## config.mk

```make
export PLATFORM = ihp-sg13g2
export DESIGN_NAME = mem_port_arbiter_flat
export DESIGN_NICKNAME = d
export VERILOG_FILES = /design/src/rtl/mem_port_arbiter_if.sv /design/src/rtl/mem_port_arbiter.sv /design/src/flat_wrapper.sv
export SDC_FILE = /design/constraint.sdc
export NUM_CORES = 1
export LEC_CHECK = 0
export BUFFER_PORTS_ARGS = -buffer_cell sg13g2_buf_1
export CAP_MARGIN = 20
export CELL_PAD_IN_SITES_DETAIL_PLACEMENT = 0
export CELL_PAD_IN_SITES_GLOBAL_PLACEMENT = 2
export CORE_MARGIN = 20
export CORE_UTILIZATION = 25
export CTS_BUF_LIST = sg13g2_buf_8 sg13g2_buf_16
export DETAILED_ROUTE_END_ITERATION = 6
export PLACE_DENSITY = 0.81
export SYNTH_ARGS = -nofsm -noshare
export SYNTH_HDL_FRONTEND = slang
export SYNTH_SLANG_ARGS = --single-unit
export TNS_END_PERCENT = 100
```

## constraint.sdc

```tcl
create_clock -name clk -period 1.3 [get_ports clk]
set_input_delay 0.26 -clock clk [delete_from_list [all_inputs] [get_ports clk]]
set_output_delay 0.26 -clock clk [all_outputs]
set_load 0.02 [all_outputs]
```

## src/rtl/mem_port_arbiter_if.sv

```systemverilog
// -----------------------------------------------------------------------------
// mem_port_arbiter_if
//   Bundles the fetch port, the data port, the shared memory port and the two
//   pipeline stall lines that connect to mem_port_arbiter.
//
//   Fetch port  : if_req, if_addr            -> arbiter
//                 if_rdata, if_done          <- arbiter
//   Data port   : d_req, d_we, d_addr,
//                 d_wdata                    -> arbiter
//                 d_rdata, d_done            <- arbiter
//   Memory port : mem_req, mem_we, mem_addr,
//                 mem_wdata                  <- arbiter
//                 mem_rdata, mem_ready       -> arbiter
//   Stalls      : stall_if, stall_mem        <- arbiter
//
//   modport master : the arbiter's view
//   modport slave  : the surrounding pipeline / memory view
// -----------------------------------------------------------------------------
interface mem_port_arbiter_if;
    logic        if_req;
    logic [31:0] if_addr;
    logic [31:0] if_rdata;
    logic        if_done;

    logic        d_req;
    logic        d_we;
    logic [31:0] d_addr;
    logic [31:0] d_wdata;
    logic [31:0] d_rdata;
    logic        d_done;

    logic        mem_req;
    logic        mem_we;
    logic [31:0] mem_addr;
    logic [31:0] mem_wdata;
    logic [31:0] mem_rdata;
    logic        mem_ready;

    logic        stall_if;
    logic        stall_mem;

    modport master (
        input  if_req, if_addr, d_req, d_we, d_addr, d_wdata, mem_rdata, mem_ready,
        output if_rdata, if_done, d_rdata, d_done,
               mem_req, mem_we, mem_addr, mem_wdata, stall_if, stall_mem
    );

    modport slave (
        output if_req, if_addr, d_req, d_we, d_addr, d_wdata, mem_rdata, mem_ready,
        input  if_rdata, if_done, d_rdata, d_done,
               mem_req, mem_we, mem_addr, mem_wdata, stall_if, stall_mem
    );
endinterface

```

## src/rtl/mem_port_arbiter.sv

```systemverilog
// -----------------------------------------------------------------------------
// mem_port_arbiter
//   Shares one single-port memory between the instruction fetch port and the
//   data (load/store) port. One transaction is outstanding at a time. Data
//   requests win ties, but after STARVE_MAX consecutive data grants made while
//   a fetch waits, the fetch is served next.
//
//   Ports:
//     clk  - single clock, rising edge
//     rst  - synchronous, active-high reset
//     bus  - mem_port_arbiter_if.master (fetch, data, memory, stall signals)
//
//   Parameter:
//     STARVE_MAX - max consecutive data grants while a fetch is pending (1..7)
// -----------------------------------------------------------------------------
module mem_port_arbiter #(
    parameter int unsigned STARVE_MAX = 4
) (
    input  logic                      clk,
    input  logic                      rst,
    mem_port_arbiter_if.master        bus
);

    typedef enum logic [1:0] {
        IDLE   = 2'd0,
        BUSY_I = 2'd1,
        BUSY_D = 2'd2
    } state_t;

    localparam logic [2:0] STARVE_LIM = 3'(STARVE_MAX);

    state_t      state_q, state_d;
    logic [2:0]  starve_cnt_q, starve_cnt_d;
    logic        mem_we_q, mem_we_d;
    logic [31:0] mem_addr_q, mem_addr_d;
    logic [31:0] mem_wdata_q, mem_wdata_d;

    logic        grant_d;
    logic        grant_i;
    logic        if_done_w;
    logic        d_done_w;

    // Data wins unless a fetch has already been passed over STARVE_MAX times.
    assign grant_d = bus.d_req & (~bus.if_req | (starve_cnt_q < STARVE_LIM));
    assign grant_i = bus.if_req & ~grant_d;

    // NOTE: every variable assigned here gets a default first, so no path
    // through the case statement can leave one unassigned and infer a latch.
    always_comb begin
        state_d      = state_q;
        starve_cnt_d = starve_cnt_q;
        mem_we_d     = mem_we_q;
        mem_addr_d   = mem_addr_q;
        mem_wdata_d  = mem_wdata_q;

        case (state_q)
            IDLE: begin
                if (grant_d) begin
                    state_d     = BUSY_D;
                    mem_we_d    = bus.d_we;
                    mem_addr_d  = bus.d_addr;
                    mem_wdata_d = bus.d_wdata;
                end else if (grant_i) begin
                    state_d     = BUSY_I;
                    mem_we_d    = 1'b0;
                    mem_addr_d  = bus.if_addr;
                    mem_wdata_d = '0;
                end

                // Count only data grants that bypass a waiting fetch.
                if (!bus.if_req) begin
                    starve_cnt_d = '0;
                end else if (grant_d) begin
                    starve_cnt_d = (starve_cnt_q == STARVE_LIM) ? STARVE_LIM
                                                                : starve_cnt_q + 3'd1;
                end else if (grant_i) begin
                    starve_cnt_d = '0;
                end
            end
            BUSY_I, BUSY_D: begin
                if (bus.mem_ready) begin
                    state_d = IDLE;
                end
            end
            default: begin
                state_d = IDLE;
            end
        endcase
    end

    // NOTE: sequential state uses non-blocking assignments so every register
    // samples the pre-edge values, independent of statement order.
    always_ff @(posedge clk) begin
        if (rst) begin
            state_q      <= IDLE;
            starve_cnt_q <= '0;
            mem_we_q     <= 1'b0;
            mem_addr_q   <= '0;
            mem_wdata_q  <= '0;
        end else begin
            state_q      <= state_d;
            starve_cnt_q <= starve_cnt_d;
            mem_we_q     <= mem_we_d;
            mem_addr_q   <= mem_addr_d;
            mem_wdata_q  <= mem_wdata_d;
        end
    end

    // Completion is suppressed while rst is high so an abandoned transaction
    // never reports done, even if the memory answers in the reset cycle.
    assign if_done_w = (state_q == BUSY_I) & bus.mem_ready & ~rst;
    assign d_done_w  = (state_q == BUSY_D) & bus.mem_ready & ~rst;

    assign bus.if_done   = if_done_w;
    assign bus.d_done    = d_done_w;
    assign bus.if_rdata  = if_done_w ? bus.mem_rdata : '0;
    assign bus.d_rdata   = d_done_w  ? bus.mem_rdata : '0;

    assign bus.mem_req   = (state_q != IDLE);
    assign bus.mem_we    = mem_we_q;
    assign bus.mem_addr  = mem_addr_q;
    assign bus.mem_wdata = mem_wdata_q;

    assign bus.stall_if  = bus.if_req & ~if_done_w;
    assign bus.stall_mem = bus.d_req & ~d_done_w;

endmodule
```

## src/flat_wrapper.sv

```systemverilog
// flat-port wrapper written by rule: the top's interface ports become plain ports
module mem_port_arbiter_flat 
#(
    parameter int unsigned STARVE_MAX = 4
)
  (clk, rst, bus_if_req, bus_if_addr, bus_d_req, bus_d_we, bus_d_addr, bus_d_wdata, bus_mem_rdata, bus_mem_ready, bus_if_rdata, bus_if_done, bus_d_rdata, bus_d_done, bus_mem_req, bus_mem_we, bus_mem_addr, bus_mem_wdata, bus_stall_if, bus_stall_mem);
  mem_port_arbiter_if bus_i ();
  input  logic clk;
  input  logic rst;
  input wire logic [$bits(bus_i.if_req)-1:0] bus_if_req;
  input wire logic [$bits(bus_i.if_addr)-1:0] bus_if_addr;
  input wire logic [$bits(bus_i.d_req)-1:0] bus_d_req;
  input wire logic [$bits(bus_i.d_we)-1:0] bus_d_we;
  input wire logic [$bits(bus_i.d_addr)-1:0] bus_d_addr;
  input wire logic [$bits(bus_i.d_wdata)-1:0] bus_d_wdata;
  input wire logic [$bits(bus_i.mem_rdata)-1:0] bus_mem_rdata;
  input wire logic [$bits(bus_i.mem_ready)-1:0] bus_mem_ready;
  output wire logic [$bits(bus_i.if_rdata)-1:0] bus_if_rdata;
  output wire logic [$bits(bus_i.if_done)-1:0] bus_if_done;
  output wire logic [$bits(bus_i.d_rdata)-1:0] bus_d_rdata;
  output wire logic [$bits(bus_i.d_done)-1:0] bus_d_done;
  output wire logic [$bits(bus_i.mem_req)-1:0] bus_mem_req;
  output wire logic [$bits(bus_i.mem_we)-1:0] bus_mem_we;
  output wire logic [$bits(bus_i.mem_addr)-1:0] bus_mem_addr;
  output wire logic [$bits(bus_i.mem_wdata)-1:0] bus_mem_wdata;
  output wire logic [$bits(bus_i.stall_if)-1:0] bus_stall_if;
  output wire logic [$bits(bus_i.stall_mem)-1:0] bus_stall_mem;
  assign bus_i.if_req = bus_if_req;
  assign bus_i.if_addr = bus_if_addr;
  assign bus_i.d_req = bus_d_req;
  assign bus_i.d_we = bus_d_we;
  assign bus_i.d_addr = bus_d_addr;
  assign bus_i.d_wdata = bus_d_wdata;
  assign bus_i.mem_rdata = bus_mem_rdata;
  assign bus_i.mem_ready = bus_mem_ready;
  assign bus_if_rdata = bus_i.if_rdata;
  assign bus_if_done = bus_i.if_done;
  assign bus_d_rdata = bus_i.d_rdata;
  assign bus_d_done = bus_i.d_done;
  assign bus_mem_req = bus_i.mem_req;
  assign bus_mem_we = bus_i.mem_we;
  assign bus_mem_addr = bus_i.mem_addr;
  assign bus_mem_wdata = bus_i.mem_wdata;
  assign bus_stall_if = bus_i.stall_if;
  assign bus_stall_mem = bus_i.stall_mem;
  mem_port_arbiter #(.STARVE_MAX(STARVE_MAX)) u_core (.clk(clk), .rst(rst), .bus(bus_i));
endmodule
```

== Word-level counts from Yosys, hierarchy flattened ==
Cells that the tools add are included.

* Bits in registers: 70
* Output and inout port bits: 134

* Reductions and logical operators: 7
* Eq/ne operators: 6
* $lt $le $gt $ge: 1
* Bitwise operators: 14
* Mux-type cells: 16
* Add/sub/neg operators: 1

{| class="wikitable"
|+ Operator list
! kind !! count
|-
| 2-to-1 mux 32 bit || 6
|-
| 2-to-1 mux 3 bit || 4
|-
| bitwise AND 1 bit || 8
|-
| 2-to-1 mux 2 bit || 3
|-
| != test 3 x 1 -> 1 bit (second input constant) || 2
|-
| AND reduction 2 bit || 3
|-
| NOT 1 bit || 5
|-
| case mux 2 bit (2 select lines) || 1
|-
| nonzero test 2 bit || 2
|-
| adder 3 x 1 -> 3 bit (second input constant) || 1
|-
| equality test 3 bit (second input constant) || 1
|-
| less-than comparator 3 bit (second input constant) || 1
|-
| equality test 2 x 1 -> 1 bit (second input constant) || 1
|-
| equality test 2 bit (second input constant) || 1
|-
| zero test 2 bit || 1
|-
| 2-to-1 mux 1 bit || 2
|-
| != test 2 bit (second input constant) || 1
|-
| OR reduction 2 bit || 1
|-
| bitwise OR 1 bit || 1
|}

== Depth between registers and ports, before layout ==
Gate-level depths: netlist of run 1.

* Depth after elaboration: 8
* Depth in mapped cells: 6
* Gate-level depth less buffers: 5

== Worst setup path before layout of run 1 ==
OpenSTA, ideal clock, no wires.

* Path type: input-to-output
* Start point: input rst
* End point: output bus_if_rdata[0]
* Arrival: 876 ps
* Data required time: 1040 ps
* Setup slack: 164 ps
* Stages: 6
* Path through: buf_4 nor2_1 and3_1 buf_2 buf_4 and2_1

* Word-level cells in the longest chain between the ends: 3

{| class="wikitable"
|+ Ends and longest elaborated chain
! what !! RTL line !! text
|-
| from (decl) || flat_wrapper.sv:9 || <nowiki>input logic rst;</nowiki>
|-
| NOT 1 bit || mem_port_arbiter.sv:111 || <nowiki>assign if_done_w = (state_q == BUSY_I) & bus.mem_ready & ~rst;</nowiki>
|-
| bitwise AND 1 bit || mem_port_arbiter.sv:111 ||
|-
| 2-to-1 mux 32 bit || mem_port_arbiter.sv:116 || <nowiki>assign bus.if_rdata = if_done_w ? bus.mem_rdata : '0;</nowiki>
|-
| to (decl) || flat_wrapper.sv:18 || <nowiki>output wire logic [$bits(bus_i.if_rdata)-1:0] bus_if_rdata;</nowiki>
|}

No other way between the ends.

== Worst setup path in the final report of run 1 ==
* Start point: register u_core.state_q[1]
* End point: output bus_if_rdata[5]

* Word-level cells in the longest chain between the ends: 4

{| class="wikitable"
|+ Ends and longest elaborated chain
! what !! RTL line !! text
|-
| from (decl) || mem_port_arbiter.sv:32 || <nowiki>state_t state_q, state_d;</nowiki>
|-
| from (signal assigned) || mem_port_arbiter.sv:101 || <nowiki>state_q <= state_d;</nowiki>
|-
| equality test 2 x 1 -> 1 bit || mem_port_arbiter.sv:111 ||
|-
| bitwise AND 1 bit (2 in series) || mem_port_arbiter.sv:111 ||
|-
| 2-to-1 mux 32 bit || mem_port_arbiter.sv:116 ||
|}

No other way between the ends.

==> results of run 1 <==
-- report_power, final --
| group | total [mW] | internal (mW) | switching, mW |
|---|---|---|---|
| combinational | 0.883 | 0.373 | 0.510 |
| clock | 2.63 | 1.86 | 0.772 |
| sequential | 3.19 | 3.14 | 0.0567 |
| total | 6.71 | 5.37 | 1.34 |
-- cell usage in the layout, fill, tap and decap left out, drive strengths merged --
master and n:
nand2b 1, nand3b 1, and3 2, a221oi 32, tiehi 70, nor2 38, dfrbpq 70, nor2b 2
buf 358, nor3 4, nor4 1, a22oi 33, mux2 1, a21oi 35, nand2 36, o21ai 3
inv 44, and2 66
-- final cells by class --
cell class | count | area (µm²)
fill | 1514 | 13900
tie | 70 | 508
timing repair buffer | 341 | 3590
clock buffer | 17 | 749
sequential | 70 | 3430
inverter | 34 | 185
clock inverter | 10 | 54.4
multi-input combinational | 255 | 2470
-- logic make-up (layout without fill, tap and decap cells) --
| family | count (synthesis) | in the layout | share of synthesized area |
|---|---|---|---|
| and+or+nand+nor | 151 | 151 | 0.195 |
| AOI/OAI and AO/OA | 103 | 103 | 0.180 |
| muxes | 1 | 1 | 0.00280 |
| buffers and inverters | 71 | 402 | 0.0929 |
| DFF | 70 | 70 | 0.529 |
| other | 1 | 70 | 0.00112 |
-- layer usage --
metal,up-vias,track usage,share of wire,routed length [µm]
Metal1,2137,-,-,-
Metal2,1806,0.172,0.52,11800
Metal3,61,0.118,0.47,10600
Metal4,0,0,0.013,292
Metal5,-,0,0,0
-- per-stage QoR --
stage               setup slack (ps)  hold slack, ps  cell area [µm²]   util
finish                         -53.1             138            11000  0.441
global route                    -123             117            11000  0.441
CTS                            -61.5             115            10700  0.429
detailed placement             -68.2             294             9220  0.370
global placement               -66.6             290             9220  0.370
floorplan                        164             291             6990      -
-- tightest hold or removal path: stages --
cell	delay, ps
sg13g2_buf_1	50
sg13g2_nand2_1	30
sg13g2_a221oi_1	50
-- final timing paths --
kind | start | to | slack (ps)
worst max-delay path | u_core.state_q[1] | bus_if_rdata[5] | -50
worst min-delay path | bus_if_addr[14] | u_core.bus.mem_addr[14] | 140
worst max register to register | u_core.state_q[1] | u_core.bus.mem_addr[0] | 120
worst min register to register | u_core.bus.mem_addr[5] | u_core.bus.mem_addr[5] | 300
-- flip-flops by register name, summed over array words and instances, names as in the netlist --
register	count
u_core.bus.mem_we	1
u_core.state_q	2
u_core.bus.mem_addr	32
u_core.bus.mem_wdata	32
u_core.starve_cnt_q	3
-- timing repair --
action | in CTS | in global routing
setup buffers | 5 | 2
resized for setup | 106 | 28
hold buffers | 0 | 0
pin swaps | 26 | 7
endpoints found under the setup margin | 68 | 67
==> results.rst, run 1 <==
.. list-table::
   :header-rows: 1

   * - Metric
     - Value
   * - Setup Total Neg Slack
     - -1390 ps
   * - Worst hold path depth
     - 3
   * - Top cell by count, worst path
     - sg13g2_buf_8
   * - Max H-tree Level
     - 4
   * - Setup repair after global routing missed its margin
     - true
   * - Die Span X
     - 201 µm
   * - Sink Count
     - 70
   * - Violations in the final reports
     - fanout limit, setup timing
   * - Critical-path cell with the highest stage delay
     - sg13g2_dfrbpq_2
   * - Vias in the first global route
     - 4,164
   * - Final GP Congestion
     - 0.562
   * - Sequential share of the synthesized area
     - 0.529
   * - Antenna-violating nets left
     - 0
   * - I/O pin count
     - 268
   * - TritonCTS clock tree
     - built
   * - Tightest Pin Transition
     - 233 ps
   * - Instance count after placement with tap cells included
     - 763
   * - Final net count
     - 923
   * - Top flip-flop cell by instance count after synthesis
     - sg13g2_dfrbpq_1
   * - Maximum buffer depth of the clock tree
     - 2
   * - Number of buffer and inverter instances along the worst setup path
     - 3
   * - Cells after Synth
     - 397
   * - Slack of the critical path
     - -53.1 ps
   * - Initial standard-cell utilization of the core
     - 0.260
   * - Number of antenna violations at the first check in global routing
     - 0
   * - Required time worst endpoint
     - 1040 ps
   * - Vert. Die Dim
     - 201 µm
   * - Leakage
     - 961 nW
   * - Clock latency on the worst-skew pair
     - 290 ps
   * - P per Cell Area
     - 611 mW/mm²
   * - Portion of synthesized cell area occupied by the leading cell type
     - 0.529
   * - Rows
     - 41
   * - WL per Instance
     - 28.5 µm
   * - Pre-Repair DR Iteration Count
     - 5
   * - Commonest cells in the netlist
     - 70 x sg13g2_dfrbpq_1, 66 x sg13g2_and2_1, 37 x sg13g2_nor2_1
   * - Tot GR Track Use
     - 0.0711
   * - Critical path's top delay family
     - simple AND/OR/NAND/NOR gates
   * - Clock Root Buffer
     - sg13g2_buf_8
   * - Number of diodes
     - 0
   * - Starting DRT DRC Count
     - 215
   * - Final min period
     - 1350 ps
   * - Critical Path Max Stage Delay
     - 190 ps
   * - Hold WC Path Type
     - primary input to flop
   * - First-pass GRT wire length
     - 31,200 µm
   * - Number of warning messages in the yosys log
     - 1
   * - Worst clock skew
     - 2.49 ps
   * - Final hold viol count
     - 0
   * - Peak clock frequency supported by timing
     - 0.739 GHz
   * - Detail Placement HPWL
     - 18,300 µm
   * - Post-route DRC violation count
     - 0
   * - Number of max-fanout violations in the final report
     - 1
   * - Sort of element at the end of the critical path
     - primary output
   * - Setup-failing EPs final
     - 58
   * - CP Max Fanout
     - 8
   * - Count of cells along the worst register-to-register path
     - 7
   * - Num CTS Buffers
     - 17
   * - Share of post-route cells with drive strength above 1
     - 0.161
   * - Cell variety after synth
     - 24
   * - Classification of the worst setup path
     - flop to primary output
   * - Count of input and output buffers
     - 267
   * - Tapcells inserted
     - 0
   * - Critical path cell sequence
     - nor2_2 > and3_2 > buf_8 > buf_8 > and2_1 > buf_8
   * - Sum of overflow across all layers after global routing
     - 0
   * - Max-slew violation total from the final report
     - 0
   * - Top-count cell post-synth
     - sg13g2_dfrbpq_1
   * - Core Area
     - 0.0249 mm²
   * - Routed vias
     - 4,004
   * - Status
     - complete, but fails checks
   * - Max-cap viol count
     - 0
   * - Area Overhead vs Synth
     - 69.2%
   * - Clock slew at the register clock pins of the worst setup and hold paths
     - 30 ps
   * - Element type at the critical path start
     - flop
   * - WP depth
     - 6
   * - Overall power after layout
     - 6.71 mW
   * - Leading cell types by total area after synthesis
     - sg13g2_dfrbpq_1 53%, sg13g2_and2_1 9.2%, sg13g2_a221oi_1 7.2%, sg13g2_a22oi_1 5.5%, sg13g2_a21oi_1 4.9%
   * - Worst-case vdd ir drop
     - 3.98 mV
   * - Largest net degree at the start of global routing
     - 17
   * - Portion of the clock cycle consumed by the worst path in the final layout
     - 1.04
   * - Post-synthesis sequential element count
     - 70
   * - Per-cell via count in the routed design
     - 5.02
   * - Wire length after detailed routing
     - 22,700 µm
   * - Leading area contributor after synthesis
     - sg13g2_dfrbpq_1
   * - Post-synthesis instance area
     - 0.00649 mm²
   * - Area of the die
     - 0.0404 mm²
   * - Arrival time at the worst endpoint
     - 1090 ps
   * - Rel. slew slack
     - 0.907
   * - Synthesized area per cell
     - 16.3 µm²
   * - Final standard cell count with taps included and fillers excluded
     - 797
Note: power is estimated with default switching activity, not from simulation.
==> run 2: changes to the inputs <==
- PLACE_DENSITY: 0.81 -> 0.9
- clock period: 1.3 -> 1.4 ns (I/O delays scaled with it)
==> run 2 against run 1 <==
Clock skew decreased by 0.69 ps. Non-clock buffer count decreased by 9. Clock power decreased by 7.6%. The flow still finishes with violations (fanout limit, setup timing). Final cell count decreased by 1.1%. Worst setup slack improved by 26 ps. Critical path depth decreased by 1. Worst hold slack improved by 22 ps. Sequential power decreased by 7.2%. Critical path type unchanged. Global-route usage decreased by 0.58 points. First-iteration DRC count decreased by 39%. Total power decreased by 8.2%. Clock-buffer cell count unchanged.
==> results.rst, run 2 (synthesized netlist as in run 1, its figures left out) <==
.. list-table::
   :header-rows: 1

   * - Metric
     - Value
   * - WL per Instance
     - 27.4 µm (-3.9%)
   * - Status
     - complete, but fails checks
   * - Required time worst endpoint
     - 1120 ps (+80 ps)
   * - Commonest non-fill, non-tap cell in the layout
     - sg13g2_buf_1
   * - Per-cell via count in the routed design
     - 4.97 (-1.1%)
   * - Die Span X
     - 201 µm (unchanged)
   * - Area of the die
     - 0.0404 mm² (unchanged)
   * - Layout fillers
     - 1,541 (+1.8%)
   * - Sequential cell area
     - 0.00343 mm² (about the same)
   * - Area Overhead vs Synth
     - 62.5%
   * - Total Metal3 wirelength after detailed routing
     - 10,500 µm (-0.73%)
   * - Overall power after layout
     - 6.16 mW (-8.2%)
   * - Largest net degree at the start of global routing
     - 17 (unchanged)
   * - Final hold viol count
     - 0 (unchanged)
   * - Worst hold path depth
     - 3 (unchanged)
   * - Register-to-register setup slack
     - 230 ps (+110 ps)
   * - Tot GR Track Use
     - 0.0653 (-0.00577)
   * - Metal4 wirelength from detailed routing
     - 208 µm (-29%)
   * - First-pass GRT wire length
     - 29,300 µm (-6.3%)
   * - CP Max Fanout
     - 8 (unchanged)
   * - Number of diodes
     - 0 (unchanged)
   * - Initial standard-cell utilization of the core
     - 0.260 (unchanged)
   * - Number of max-fanout violations in the final report
     - 1 (unchanged)
   * - Number of antenna violations at the first check in global routing
     - 0 (unchanged)
   * - Commonest cells after routing, fill and taps aside
     - 243 x sg13g2_buf_1, 70 x sg13g2_tiehi, 69 x sg13g2_dfrbpq_1, 62 x sg13g2_and2_1, 47 x sg13g2_buf_2
   * - Final GP Congestion
     - 0.559 (-0.50%)
   * - Vias in the first global route
     - 4,106 (-1.4%)
   * - Sort of element at the end of the critical path
     - primary output
   * - Max-slew violation total from the final report
     - 0 (unchanged)
   * - Classification of the worst setup path
     - flop to primary output
   * - Violations in the final reports
     - fanout limit, setup timing
   * - Post-route DRC violation count
     - 0 (unchanged)
   * - Setup-failing EPs final
     - 6 (-90%)
   * - P per Cell Area
     - 584 mW/mm² (-4.4%)
   * - Routed vias
     - 3,916 (-2.2%)
   * - Max-cap viol count
     - 0 (unchanged)
   * - Tightest Pin Transition
     - 186 ps (-47.0 ps)
   * - Final net count
     - 914 (-0.98%)
   * - Clock Root Buffer
     - sg13g2_buf_8
   * - Core Area
     - 0.0249 mm² (unchanged)
   * - Final Util
     - 0.423 (-0.0176)
   * - Element type at the critical path start
     - flop
   * - Global route hottest layer
     - Metal2
   * - GR Util Metal2
     - 0.152 (-0.0200)
   * - Maximum buffer depth of the clock tree
     - 2 (unchanged)
   * - Arrival time at the worst endpoint
     - 1150 ps (+60 ps)
   * - Metal4 Track Usage GR
     - 0.000774 (+0.000774)
   * - Share of post-route cells with drive strength above 1
     - 0.147 (-0.0134)
   * - Worst-case vdd ir drop
     - 6.62 mV (+67%)
   * - Num CTS Buffers
     - 17 (unchanged)
   * - Tapcells inserted
     - 0 (unchanged)
   * - Rows
     - 41 (unchanged)
   * - Starting DRT DRC Count
     - 131 (-39%)
   * - GR Layer Usage Metal3
     - 0.113 (-0.00546)
   * - Hold WC Path Type
     - primary input to flop
   * - Rel. slew slack
     - 0.926 (+0.0187)
   * - Cts hold-fix bufs
     - 0 (unchanged)
   * - Vert. Die Dim
     - 201 µm (unchanged)
   * - Final min period
     - 1430 ps
   * - Max H-tree Level
     - 4 (unchanged)
   * - Pre-Repair DR Iteration Count
     - 4 (-1)
   * - Peak clock frequency supported by timing
     - 0.701 GHz
   * - Sink Count
     - 70 (unchanged)
   * - Count of cells along the worst register-to-register path
     - 7 (unchanged)
   * - Worst clock skew
     - 1.80 ps (-0.689 ps)
   * - Sum of overflow across all layers after global routing
     - 0 (unchanged)
   * - Clock slew at the register clock pins of the worst setup and hold paths
     - 30 ps (about the same)
   * - Slack of the critical path
     - -27.5 ps (+25.6 ps)
   * - Portion of the clock cycle consumed by the worst path in the final layout
     - 1.02
   * - Detail Placement HPWL
     - 17,400 µm (-4.9%)
   * - Antenna-violating nets left
     - 0 (unchanged)
   * - Wire length after detailed routing
     - 21,600 µm (-5.0%)
   * - Count of input and output buffers
     - 267 (unchanged)
   * - I/O pin count
     - 268 (unchanged)
   * - Leakage
     - 976 nW (+1.6%)
   * - TritonCTS clock tree
     - built
   * - Clock latency on the worst-skew pair
     - 290 ps (about the same)
   * - Setup repair after global routing missed its margin
     - true
   * - Wire length on Metal2
     - 10,900 µm (-8.2%)
   * - Total area of multi-input combinational cells
     - 0.00246 mm² (-0.22%)
-- run 2: per-layer routing --
metal,vias to the layer above,share of wire
Metal1,2114,-
Metal2,1765,0.50
Metal3,37,0.49
Metal4,0,0.0096
Metal5,-,0
-- run 2: repair_timing --
| action | CTS | global route |
|---|---|---|
| setup buffers | 1 | 0 |
| hold endpoints to repair | 0 | 0 |
| gates resized for setup | 50 | 61 |
| endpoints found under the setup margin | 67 | 65 |
| pin swaps | 6 | 12 |
-- run 2: worst paths after layout --
check / to / from
worst max register to register: u_core.bus.mem_addr[6] / u_core.state_q[1]
worst max-delay path: bus_if_rdata[17] / u_core.state_q[1]
worst min-delay path: u_core.bus.mem_addr[10] / bus_if_addr[10]
worst min register to register: u_core.bus.mem_addr[16] / u_core.bus.mem_addr[16]
-- run 2: power by group --
group / internal [mW] / switching, mW / total [mW]
sequential: 2.91 / 0.0505 / 2.96
clock: 1.73 / 0.700 / 2.43
combinational: 0.308 / 0.462 / 0.770
total: 4.95 / 1.21 / 6.16
-- run 2: critical path, cell delays in order, from the launching register on --
cell and delay, ps:
sg13g2_dfrbpq_2 190, sg13g2_nor2_2 60, sg13g2_and3_2 250, sg13g2_buf_8 130, sg13g2_and2_1 120, sg13g2_buf_8 90
-- run 2: through the flow --
step / cell area, µm² / std cells / setup WS [ps] / hold WS, ps / setup TNS, ps
CTS: 10100 / 788 / -5.43 / 142 / -17.0
global placement: 9100 / 760 / 14.1 / 293 / 0
global route: 10500 / 788 / -87.5 / 150 / -2050
floorplan: 6990 / 466 / 224 / 291 / 0
finish: 10500 / 788 / -27.5 / 160 / -63.7
detailed placement: 9100 / 760 / 26.1 / 290 / 0
-- run 2: cell type report --
cell class	instances	share of cell area
inverter	34	0.0176
sequential	70	0.325
clock inverter	10	0.00516
tie	70	0.0482
clock buffer	17	0.0711
multi-input combinational	255	0.233
timing repair buffer	332	0.299
==> run 3: changes to the inputs <==
- SKIP_CTS_REPAIR_TIMING: default -> 1
==> run 3 against run 2 <==
The flow still finishes with violations (fanout limit, setup timing). Non-clock buffer count is the same. Register-to-register slack about the same. Global-route usage fell by 0.15 points. Core utilization is 0.25 points higher. Sequential power about the same. Critical endpoint is now bus_if_rdata[7]. Largest power group unchanged. Highest routed layer unchanged.
==> results.rst, run 3 (synthesized netlist as in run 1, its figures left out) <==
.. list-table::
   :header-rows: 1

   * - Metric
     - Value
   * - Status
     - complete, but fails checks
   * - Violations in the final reports
     - fanout limit, setup timing
   * - Cell Int Power
     - 4.95 mW (about the same)
   * - Setup-failing EPs final
     - 22 (+16)
   * - Routed vias
     - 3,963 (+1.2%)
   * - Worst hold path depth
     - 3 (unchanged)
   * - Peak clock frequency supported by timing
     - 0.692 GHz (-1.2%)
   * - Share of total power consumed by net switching
     - 0.197 (about the same)
   * - Number of max-fanout violations in the final report
     - 1 (unchanged)
   * - RR Endpoint
     - u_core.bus.mem_addr[6]
   * - Arrival time at the worst endpoint
     - 1170 ps (+20 ps)
   * - Slack of the critical path
     - -45.5 ps (-18.0 ps)
   * - Final min period
     - 1450 ps (+18.0 ps)
   * - Die Span X
     - 201 µm (unchanged)
   * - Final Util
     - 0.425 (+0.00248)
   * - Rel. slew slack
     - 0.924 (-0.00144)
   * - Instance count after placement with tap cells included
     - 760 (unchanged)
   * - Register-to-register setup slack
     - 240 ps (about the same)
   * - Commonest non-fill, non-tap cell in the layout
     - sg13g2_buf_1
   * - Clock slew at the register clock pins of the worst setup and hold paths
     - 30 ps (about the same)
   * - CP Max Fanout
     - 8 (unchanged)
   * - Comb power frac
     - 0.126 (about the same)
   * - Area after detailed placement
     - 0.00910 mm² (unchanged)
   * - Hold_sp
     - bus_if_addr[10]
   * - Critical path's top delay family
     - simple AND/OR/NAND/NOR gates
   * - Largest net degree at the start of global routing
     - 17 (unchanged)
   * - Switching pwr
     - 1.21 mW (+0.14%)
   * - Wire length on Metal2
     - 11,000 µm (+1.2%)
   * - Clock share of power
     - 0.394 (about the same)
   * - Classification of the worst setup path
     - flop to primary output
   * - Clock latency on the worst-skew pair
     - 290 ps (about the same)
   * - Final hold viol count
     - 0 (unchanged)
   * - Worst Hold End
     - u_core.bus.mem_addr[10]
   * - Area Overhead vs Synth
     - 63.4%
   * - Setup repair after global routing missed its margin
     - true
   * - Portion of the clock cycle consumed by the worst path in the final layout
     - 1.03 (+0.0129)
   * - I/O pin count
     - 268 (unchanged)
   * - Tot GR Track Use
     - 0.0638 (-0.00146)
   * - Critical-path cell with the highest stage delay
     - sg13g2_and3_2
   * - Start of the worst register-to-register path
     - u_core.state_q[1]
   * - Pre-Repair DR Iteration Count
     - 4 (unchanged)
   * - Commonest cells after routing, fill and taps aside
     - 239 x sg13g2_buf_1, 70 x sg13g2_tiehi, 69 x sg13g2_dfrbpq_1, 64 x sg13g2_and2_1, 47 x sg13g2_buf_2
   * - P per Cell Area
     - 582 mW/mm² (-0.50%)
   * - Critical Path Max Stage Delay
     - 260 ps (about the same)
   * - Starting DRT DRC Count
     - 155 (+18%)
   * - Power share of the sequential group
     - 0.480 (about the same)
   * - Number of antenna violations at the first check in global routing
     - 0 (unchanged)
   * - Required time worst endpoint
     - 1120 ps (about the same)
   * - Final GP Congestion
     - 0.559 (unchanged)
   * - Final net count
     - 914 (unchanged)
   * - Worst clock skew
     - 1.80 ps (+0.00269 ps)
   * - Post-route DRC violation count
     - 0 (unchanged)
   * - Tapcells inserted
     - 0 (unchanged)
   * - Antenna-violating nets left
     - 0 (unchanged)
   * - Total Metal3 wirelength after detailed routing
     - 10,500 µm (about the same)
   * - Area of the die
     - 0.0404 mm² (unchanged)
   * - TritonCTS clock tree
     - built
   * - Leakage
     - 977 nW (about the same)
   * - Critical path cell sequence
     - nor2_2 > and3_2 > buf_8 > and2_1 > buf_2
   * - Vias in the first global route
     - 4,030 (-1.9%)
   * - Core Area
     - 0.0249 mm² (unchanged)
   * - Wire length after detailed routing
     - 21,700 µm (+0.66%)
   * - Detail Placement HPWL
     - 17,400 µm (unchanged)
   * - Count of input and output buffers
     - 267 (unchanged)
   * - Sink Count
     - 70 (unchanged)
   * - Worst-case vdd ir drop
     - 6.62 mV (about the same)
   * - Sum of overflow across all layers after global routing
     - 0 (unchanged)
   * - Count of cells along the worst register-to-register path
     - 7 (unchanged)
   * - Metal4 wirelength from detailed routing
     - 230 µm (+11%)
   * - Initial standard-cell utilization of the core
     - 0.260 (unchanged)
   * - Per-cell via count in the routed design
     - 5.03 (+1.2%)
   * - Max-slew violation total from the final report
     - 0 (unchanged)
   * - Share of post-route cells with drive strength above 1
     - 0.150 (+0.00254)
   * - WL per Instance
     - 27.6 µm (+0.66%)
   * - Element type at the critical path start
     - flop
   * - Num CTS Buffers
     - 17 (unchanged)
   * - Design area
     - 0.0106 mm² (+0.59%)
   * - Clock Root Buffer
     - sg13g2_buf_8
   * - Max H-tree Level
     - 4 (unchanged)
   * - Maximum buffer depth of the clock tree
     - 2 (unchanged)
   * - Vert. Die Dim
     - 201 µm (unchanged)
   * - Hold Slack
     - 160 ps (+0.133 ps)
   * - Number of diodes
     - 0 (unchanged)
   * - Rows
     - 41 (unchanged)
   * - Max-cap viol count
     - 0 (unchanged)
   * - Number of buffer and inverter instances along the worst setup path
     - 2 (unchanged)
   * - Final standard cell count with taps included and fillers excluded
     - 788 (unchanged)
   * - Tightest Pin Transition
     - 189 ps (+3.61 ps)
   * - Sort of element at the end of the critical path
     - primary output
   * - First-pass GRT wire length
     - 28,500 µm (-2.4%)
   * - Hold WC Path Type
     - primary input to flop
run 3: cell types whose count changed in the layout (fill, tap and decap cells not counted):
cell,before,now
sg13g2_buf_1,243,239
sg13g2_buf_8,40,44
sg13g2_and2_1,62,64
sg13g2_and2_2,4,2
run 3: worst min-delay path, cell delays in order:
cell             delay (ps)
sg13g2_buf_1             50
sg13g2_nand2_1           30
sg13g2_a221oi_1          50
run 3: worst max path at each step:
stage | from | depth (start not counted) | endpoint
after detailed placement | rst | 7 | bus_d_rdata[2]
after global routing | u_core.state_q[1] | 5 | bus_if_rdata[7]
final | u_core.state_q[1] | 5 | bus_if_rdata[7]
after floorplan | rst | 6 | bus_if_rdata[0]
after CTS | u_core.state_q[1] | 5 | bus_if_rdata[8]
after global placement | rst | 6 | bus_if_rdata[8]
run 3: power groups by stage:
| stage | combinational, mW | clock [mW] | sequential [mW] |
|---|---|---|---|
| CTS | 0.744 | 2.48 | 2.96 |
| floorplan | 0.330 | 0 | 3.07 |
| detailed placement | 0.740 | 0 | 2.99 |
| global placement | 0.741 | 0 | 2.98 |
| finish | 0.774 | 2.43 | 2.96 |
| global route | 0.860 | 2.56 | 2.98 |
run 3: layer usage:
metal / vias to the layer above / part of all wire / track usage
Metal3: 54 / 0.48 / 0.111
Metal1: 2117 / - / -
Metal5: - / 0 / 0
Metal2: 1792 / 0.51 / 0.148
Metal4: 0 / 0.011 / 0.000774
run 3: metrics by stage:
step | setup TNS (ps) | power (mW) | worst slack (ps)
finish | -275 | 6.17 | -45.5
detailed placement | 0 | 3.73 | 26.1
floorplan | 0 | 3.40 | 224
global route | -2960 | 6.40 | -126
CTS | -5490 | 6.19 | -173
global placement | 0 | 3.72 | 14.1
run 3: cell type report:
type	count	area, µm²
inverter	34	185
multi-input combinational	255	2460
clock inverter	10	54.4
sequential	70	3430
fill	1529	14300
timing repair buffer	332	3220
clock buffer	17	749
tie	70	508
